[src/rtl/outagu_nd.sv]
// outagu_nd: nested-loop output address generator for quantizer writes.
// Ports: clk, clr (sync reset), load/baseaddr/strides/lengths (config),
//   step (advance), addrout/busy/done/wrap (status).
//   OUTAGU_ND_BOUNDS_EN adds hilimit (in) and a sticky oob flag (out).
module outagu_nd #(
  parameter int BDBANKA = 15,
  parameter int NLOOPS  = 3,
  parameter int BLENGTH = 10
) (
  input  logic                       clk,
  input  logic                       clr,
  input  logic                       load,
  input  logic [BDBANKA-1:0]         baseaddr,
  input  logic [NLOOPS*BDBANKA-1:0]  strides,
  input  logic [NLOOPS*BLENGTH-1:0]  lengths,
  input  logic                       step,
`ifdef OUTAGU_ND_BOUNDS_EN
  input  logic [BDBANKA-1:0]         hilimit,
  output logic                       oob,
`endif
  output logic [BDBANKA-1:0]         addrout,
  output logic                       busy,
  output logic                       done,
  output logic [NLOOPS-1:0]          wrap
);

  logic [BDBANKA-1:0]                   addr;
  logic [BDBANKA-1:0]                   base_q;
  logic [NLOOPS-1:0][BDBANKA-1:0]       stride_q;
  logic [NLOOPS-1:0][BLENGTH-1:0]       len_q;
  logic [NLOOPS-1:0][BLENGTH-1:0]       cnt;
  logic                                 busy_q;
  logic                                 done_q;
  logic [NLOOPS-1:0]                    wrap_q;

  logic [BDBANKA-1:0]                   nxt_addr;
  logic [NLOOPS-1:0][BLENGTH-1:0]       nxt_cnt;
  logic [NLOOPS-1:0]                    nxt_wrap;
  logic                                 hit;
  logic                                 adv;

`ifdef OUTAGU_ND_BOUNDS_EN
  logic [BDBANKA-1:0] hilim_q;
  logic               oob_q;
  logic [BDBANKA:0]   ext_sum;
  logic               oob_hit;
`endif

  // Last count index of a level; a length of 0 behaves as 1.
  function automatic logic [BLENGTH-1:0] last_of(
    input logic [BLENGTH-1:0] l
  );
    if (l == '0) return '0;
    return l - BLENGTH'(1);
  endfunction

  assign adv = step & busy_q & ~load & ~clr;

  // Ripple from the innermost level: every level sitting at its last
  // count wraps to 0 until the first one that can still increment.
  // If none can, this is the final step and the address returns to base.
  always_comb begin
    hit      = 1'b0;
    nxt_addr = base_q;
    nxt_cnt  = '0;
    nxt_wrap = '0;
`ifdef OUTAGU_ND_BOUNDS_EN
    ext_sum  = '0;
    oob_hit  = 1'b0;
`endif
    for (int i = 0; i < NLOOPS; i++) begin
      if (hit) begin
        nxt_cnt[i] = cnt[i];
      end else if (cnt[i] == last_of(len_q[i])) begin
        nxt_cnt[i]  = '0;
        nxt_wrap[i] = 1'b1;
      end else begin
        nxt_cnt[i] = cnt[i] + BLENGTH'(1);
        hit        = 1'b1;
`ifdef OUTAGU_ND_BOUNDS_EN
        // One extra bit catches carry (positive) or borrow (negative).
        ext_sum  = {1'b0, addr}
                 + {stride_q[i][BDBANKA-1], stride_q[i]};
        nxt_addr = ext_sum[BDBANKA-1:0];
        oob_hit  = ext_sum[BDBANKA]
                 | (ext_sum[BDBANKA-1:0] > hilim_q);
`else
        nxt_addr = addr + stride_q[i];
`endif
      end
    end
  end

  always_ff @(posedge clk) begin
    if (clr) begin
      addr     <= '0;
      base_q   <= '0;
      stride_q <= '0;
      len_q    <= '0;
      cnt      <= '0;
      busy_q   <= 1'b0;
      done_q   <= 1'b0;
      wrap_q   <= '0;
    end else if (load) begin
      addr   <= baseaddr;
      base_q <= baseaddr;
      for (int i = 0; i < NLOOPS; i++) begin
        stride_q[i] <= strides[i*BDBANKA +: BDBANKA];
        len_q[i]    <= lengths[i*BLENGTH +: BLENGTH];
      end
      cnt    <= '0;
      busy_q <= 1'b1;
      done_q <= 1'b0;
      wrap_q <= '0;
    end else if (adv) begin
      addr   <= nxt_addr;
      cnt    <= nxt_cnt;
      busy_q <= hit;
      done_q <= ~hit;
      wrap_q <= nxt_wrap;
    end else begin
      done_q <= 1'b0;
      wrap_q <= '0;
    end
  end

`ifdef OUTAGU_ND_BOUNDS_EN
  always_ff @(posedge clk) begin
    if (clr) begin
      hilim_q <= '0;
      oob_q   <= 1'b0;
    end else if (load) begin
      hilim_q <= hilimit;
      oob_q   <= 1'b0;
    end else if (adv && hit && oob_hit) begin
      oob_q <= 1'b1;
    end
  end

  assign oob = oob_q;
`endif

  assign addrout = addr;
  assign busy    = busy_q;
  assign done    = done_q;
  assign wrap    = wrap_q;

endmodule

[config.mk]
export PLATFORM = asap7
export DESIGN_NAME = outagu_nd
export DESIGN_NICKNAME = d
export VERILOG_FILES = /design/src/rtl/outagu_nd.sv
export SDC_FILE = /design/constraint.sdc
export NUM_CORES = 1
export LEC_CHECK = 0
export ABC_AREA = 1
export BUFFER_PORTS_ARGS = -buffer_cell BUFx2_ASAP7_75t_R
export CAP_MARGIN = 15
export CORE_UTILIZATION = 45
export CORNER = TC
export CTS_CLUSTER_DIAMETER = 50
export DETAILED_ROUTE_END_ITERATION = 8
export PLACE_DENSITY = 0.66
export SLEW_MARGIN = 20
export SYNTH_ARGS = -nofsm -noshare
export SYNTH_HDL_FRONTEND = slang
export SYNTH_SLANG_ARGS = --single-unit
[constraint.sdc]
# times in ps, capacitances in fF
create_clock -name clk -period 459 [get_ports clk]
set_input_delay 22.95 -clock clk [delete_from_list [all_inputs] [get_ports clk]]
set_output_delay 22.95 -clock clk [all_outputs]
set_load 0.5 [all_outputs]
==> results of run 1 <==
[kinds of logic after synthesis]
| group | share of synthesized area, % |
|---|---|
| AO/OA/AOI/OAI | 23.96 |
| buffers and inverters | 8.549 |
| XOR/XNOR | 11.45 |
| AND/OR/NAND/NOR | 29.27 |
| flip-flops | 25.79 |
| adder cells (fa/ha/maj) | 0.9765 |
[cell type report]
cell class	count	share of cell area [%]
clock buffers	22	2.373
clock inverters	10	0.8724
inverters	216	4.813
multi-input cells	934	53.02
flip-flops and latches	140	20.70
well taps	138	2.041
repair buffers	427	16.18
[synth_stat cells (all sizes together) (3+ instances only)]
cell type  count
INV          216
NAND2        183
NOR2         151
DFFHQN       140
XOR2          94
AO22          88
AOI21         75
AND2          66
AO21          63
OAI21         59
BUF           51
OA21          27
AND3          23
NAND3         19
OR3           19
XNOR2         19
AND4           9
NOR3           7
AOI22          5
FA             5
OAI22          5
MAJ            4
OR4            3
[how the worst max path moves through the flow]
stage	startpoint	endpoint
final	len_q[2]	cnt[20]
after floorplan	len_q[0]	addrout[10]
after detailed placement	len_q[2]	addrout[2]
after global placement	len_q[2]	addrout[2]
after global routing	len_q[14]	addrout[4]
after CTS	len_q[2]	addrout[10]
[critical path, cell delays in order, from the launching register on]
cell	delay (ps)
DFFHQNx1	66
NAND2x2	28
NOR2x2	26
XOR2x2	40
NAND2x1	10
XOR2x2	40
NOR3x1	16
NAND3x1	29
INVx3	28
NAND2x2	22
NOR2x2	29
AND2x4	33
NOR2x2	16
AND3x2	30
[metrics by stage]
stage	setup slack (ps)	hold WS [ps]	utilization [%]	instance area (µm²)	power, µW
floorplan	33.49	30.04	-	158.3	682.0
global placement	10.79	46.41	48.74	169.7	725.1
detailed placement	5.831	46.70	48.74	169.7	727.2
CTS	3.743	0.01996	56.09	195.2	1156
global route	3.272	0.04666	56.66	197.2	1192
finish	23.71	5.038	56.66	197.2	1160
[per-layer routing]
metal | vias to the layer above | GRT usage, %
M1 | 5073 | -
M2 | 6646 | 22.70
M3 | 460 | 22.09
M4 | 68 | 2.373
M5 | 0 | 1.947
M6 | 0 | 0
M7 | - | 0
[power by group through the flow]
stage | Sequential (µW) | Clock [µW] | Combinational (µW)
global placement | 413 | 0 | 313
CTS | 401 | 402 | 353
detailed placement | 413 | 0 | 315
global route | 402 | 413 | 377
floorplan | 406 | 0 | 276
finish | 401 | 400 | 359
[registers in the layout (all words and copies together), names as in the netlist]
| name | count |
|---|---|
| stride_q | 45 |
| len_q | 30 |
| base_q | 15 |
| cnt | 30 |
| done | 1 |
| wrap | 3 |
| addrout | 15 |
| busy | 1 |
[timing repair]
action                     in CTS  in global routing
hold buffers                  263                 11
hold endpoints to repair      107                 11
gates resized for setup         0                  8
setup endpoints to repair       0                 19
setup buffers                   0                  5
==> results_dict.tcl, run 1 <==
set metrics [dict create \
    finalClockSkew_ps 6.289 \
    io_buffers 113 \
    grt_pass1_vias 11980 \
    grt_first_pass_wirelength_um 5661 \
    seqPwrFrac_pct 34.6 \
    async_flop_share_pct 0 \
    ys_ff_latch 140 \
    min_from "strides[44]" \
    drive_above_1_share_pct 40.65 \
    status "completed" \
    reg2regPathDepth 13 \
    cts.reportedPaths.clkPinSlew_ps 18 \
    switching_share_pct 32.53 \
    grt_max_degree 101 \
    m4_length_um 215 \
    row_count 69 \
    num_vias 12250 \
    cts_tree "done" \
    synth.area.top_cells "DFFHQNx1 (26%), NAND2x1 (9.6%), XOR2x2 (9.5%)" \
    regArea_um2 40.82 \
    end_kind "register" \
    dr.pass1.iters 4 \
    area_growth_pct 24.61 \
    wl_m3_um 1840 \
    start_util_pct 45.47 \
    layout_common_cells "BUFx2 (387), INVx1 (214), NAND2x1 (172), NOR2x1 (140), DFFHQNx1 (140)" \
    wl_um 3564 \
    clock-sinks 140 \
    worst-path-max-fanout 10 \
    die_y_um 20.75 \
    cts_buffer_depth 2 \
    die_w_um 20.75 \
    critical_path_arrival_ps 508 \
    final_cells 1887 \
    worst_pin_slew_ps 229.7 \
    clockPowerShare_pct 34.5 \
    clk_latency_ps 88 \
    ios 114 \
    fin_crit_ps 435.3 \
    routed_via_density 6.490 \
    drv_cap 0 \
    timing.setup.tns_ps 0 \
    wl_m2_um 1435 \
    ys.flop_type "DFFHQNx1" \
    hp-class "input port to register" \
    worstPathRequired_ps 532 \
    dp_cells 1575 \
    slew_viol_final 0 \
    post-route-drc-count 0 \
    r2r_setup_slack_ps 24 \
    ir_drop_mv 2.878 \
    hold_path_end "stride_q[44]" \
    reg2reg_to "cnt[20]" \
    finalSetupViolCount 0 \
    synth_cells 1340 \
    hpwlAfterDp_um 2649 \
    finalHoldViolations 0 \
    ys.warnings.count 1 \
    synth_area_per_cell_um2 0.1181 \
    drt_iter0_markers 159 \
    yosysSeqAreaShare_pct 25.79 \
    dieArea_um2 430.7 \
    gp_congestion 0.6029 \
    timing.rr.start "len_q[2]" \
    combPwrFrac_pct 31.0 \
    crit_type "register to register" \
    highest_layer "M5" \
    synth_top_area_share_pct 25.79 \
    hold_depth 5 \
    p_per_area_mw_per_mm2 5882 \
    rsz0062_at_grt "false" \
    syn_nets 1439 \
    timing.slew.headroom_pct 28.22 \
    fmax_mhz 2297 \
    p_int_uw 782.4 \
    finalCritPeriodShare_pct 94.83 \
    syn-cell-area_um2 158.3 \
    synth_top_area_cell "DFFHQNx1" \
    fillCellCount 1825 \
    grt_usage_pct 10.19 \
    overflow 0 \
    fin_nets 1835 \
    final_common_cell "BUFx2" \
    worst_setup_path_start_kind "register" \
    multi_input_area_um2 104.6 \
    p_switching_uw 377.4 \
    synth_cell_types 40 \
    power.leakage_uw 0.1699 \
    htree_levels 4 \
    final_antenna_net_count 0 \
    wl_per_cell_um 1.889 \
    antenna_cells 0 \
    core_region_area_um2 348.1 \
    numCtsBuffers 17 \
    cts-root-buf "BUFx4" \
]
No activity file was read; power rests on OpenSTA's default activity.
==> run 2, diff against run 1 <==
CORE_UTILIZATION = 50   (was 45)
PLACE_DENSITY = 0.72   (was 0.66)
==> results_dict.tcl, run 2 (synthesized netlist as in run 1, its figures left out) <==
set metrics [dict create \
    fmax_mhz 2240 \
    power.leakage_uw 0.1689 \
    io_buffers 113 \
    numCtsBuffers 17 \
    switching_share_pct 32.48 \
    wl_um 3600 \
    die_w_um 19.79 \
    finalHoldViolations 0 \
    status "completed" \
    highest_layer "M5" \
    cts.reportedPaths.clkPinSlew_ps 18 \
    slew_viol_final 0 \
    num_vias 12270 \
    finalCritPeriodShare_pct 97.28 \
    pre_cts_slack_ps 5.847 \
    hpwlAfterDp_um 2604 \
    largest_register "stride_q" \
    worst-path-buf-inv 1 \
    wl_m2_um 1352 \
    cts_tree "done" \
    final_cells 1872 \
    wl_per_cell_um 1.923 \
    htree_levels 4 \
    worst-path-max-fanout 10 \
    final_util_pct 63.00 \
    critical_path_arrival_ps 519 \
    drv_cap 0 \
    cpLargestDelayFamily "simple AND/OR/NAND/NOR gates" \
    cts-root-buf "BUFx4" \
    overflow 0 \
    start_util_pct 50.91 \
    post-route-drc-count 0 \
    row_count 65 \
    finalSetupViolCount 0 \
    worst_setup_path_start_kind "register" \
    setup_slack_ps 12.47 \
    grt_pass1_vias 11960 \
    routed_via_density 6.553 \
    dr.pass1.iters 6 \
    ios 114 \
    p_switching_uw 374.4 \
    worst_pin_slew_ps 222.3 \
    crit_chain "NAND2x1 > NOR2x2 > NAND3x2 > NAND2x1 > XOR2x2 > NOR3x1 > NAND3x1 > INVx3 > NAND2x2 > NOR2x2 > AND2x4 > NOR2x2 > AND3x2" \
    combPwrFrac_pct 31.2 \
    wl_m3_um 1875 \
    crit_type "register to register" \
    final_common_cell "BUFx2" \
    slowest_stage "DFFHQNx1" \
    p_per_area_mw_per_mm2 5887 \
    rsz0062_at_grt "true" \
    worstPathRequired_ps 531 \
    grt_usage_pct 11.30 \
    dieArea_um2 391.7 \
    hp-class "input port to register" \
    ir_drop_mv 2.885 \
    end_kind "register" \
    largest_reg_flops 45 \
    cpPeakStageDelay_ps 62 \
    core_region_area_um2 310.8 \
    gp_congestion 0.5897 \
    timing.slew.headroom_pct 30.54 \
    worst_path_most_repeated_cell "NOR2x2" \
    layout_common_cells "BUFx2 (379), INVx1 (214), NAND2x1 (173), NOR2x1 (142), DFFHQNx1 (140)" \
    clock-sinks 140 \
    timing.setup.tns_ps 0 \
    drt_iter0_markers 246 \
    clk_latency_ps 89 \
    grt_first_pass_wirelength_um 5673 \
    fin_crit_ps 446.5 \
    finalPower_uw 1153 \
    area_growth_pct 23.73 \
    antenna_cells 0 \
    finalClockSkew_ps 7.368 \
    m4_length_um 297 \
    dp_cells 1566 \
    reg_top3 "stride_q x45, cnt x30, len_q x30" \
    clockPowerShare_pct 34.0 \
    drive_above_1_share_pct 40.18 \
    final_antenna_net_count 0 \
    p_int_uw 778.3 \
    seqPwrFrac_pct 34.8 \
    cts_buffer_depth 2 \
    die_y_um 19.79 \
    fin_nets 1828 \
    grt_max_degree 101 \
]
[run 2: cell count changes in the layout (fill, tap and decap cells not counted)]
cell,previous run,this run
BUFx3,36,37
NAND2x1,172,173
NOR2x2,11,9
NOR2x1,140,142
INVx8,0,1
BUFx2,387,379
CKINVDCx6p67,2,0
BUFx6f,3,2
NAND2x2,12,11
INVx5,2,6
NAND3x1,12,13
INVx6,3,1
BUFx4f,3,2
[run 2: per-layer routing]
layer	global-route usage (%)	vias up
M6	0	0
M1	-	5062
M4	2.611	86
M2	24.77	6562
M7	0	-
M5	2.129	0
M3	24.84	557
[run 2: final timing paths]
check                  start         end  slack (ps)  depth (start not counted)
setup reg to reg    len_q[2]     cnt[20]          12                         13
setup / recovery    len_q[2]     cnt[20]          12                         13
hold / removal    lengths[5]    len_q[5]           4                          5
hold reg to reg   base_q[13]  base_q[13]          52                          1
[run 2: what timing repair did]
item                       in CTS  in global routing
setup buffers                   0                  6
hold buffers                  258                  8
setup endpoints to repair       0                 20
resized for setup               0                  5
hold endpoints to repair      107                  8
[run 2: per-stage QoR]
stage	hold slack, ps	cell area [µm²]
after floorplan	30.04	158.3
after global placement	46.46	169.3
after detailed placement	46.73	169.3
after CTS	0.6187	194.1
after global routing	-0.08963	195.8
final	4.271	195.8
[run 2: area by class of cell]
type / instances / area (µm²)
timing repair buffer: 419 / 31.27
inverter: 216 / 9.492
fill: 1566 / 115.0
clock inverter: 11 / 1.341
tap: 130 / 3.791
clock buffer: 21 / 4.564
sequential: 140 / 40.82
multi-input combinational: 935 / 104.5
[run 2: worst min-delay path, stage by stage]
cell    delay (ps)
BUFx2           15
BUFx2           17
BUFx2           17
AO22x1          18
BUFx2           18
[run 2: power by group through the flow]
stage                     Clock, µW  Combinational, µW  Sequential (µW)
after floorplan                   0                276              406
after global placement            0                312              413
after detailed placement          0                314              413
after CTS                       395                352              401
after global routing            405                376              402
final                           392                359              401
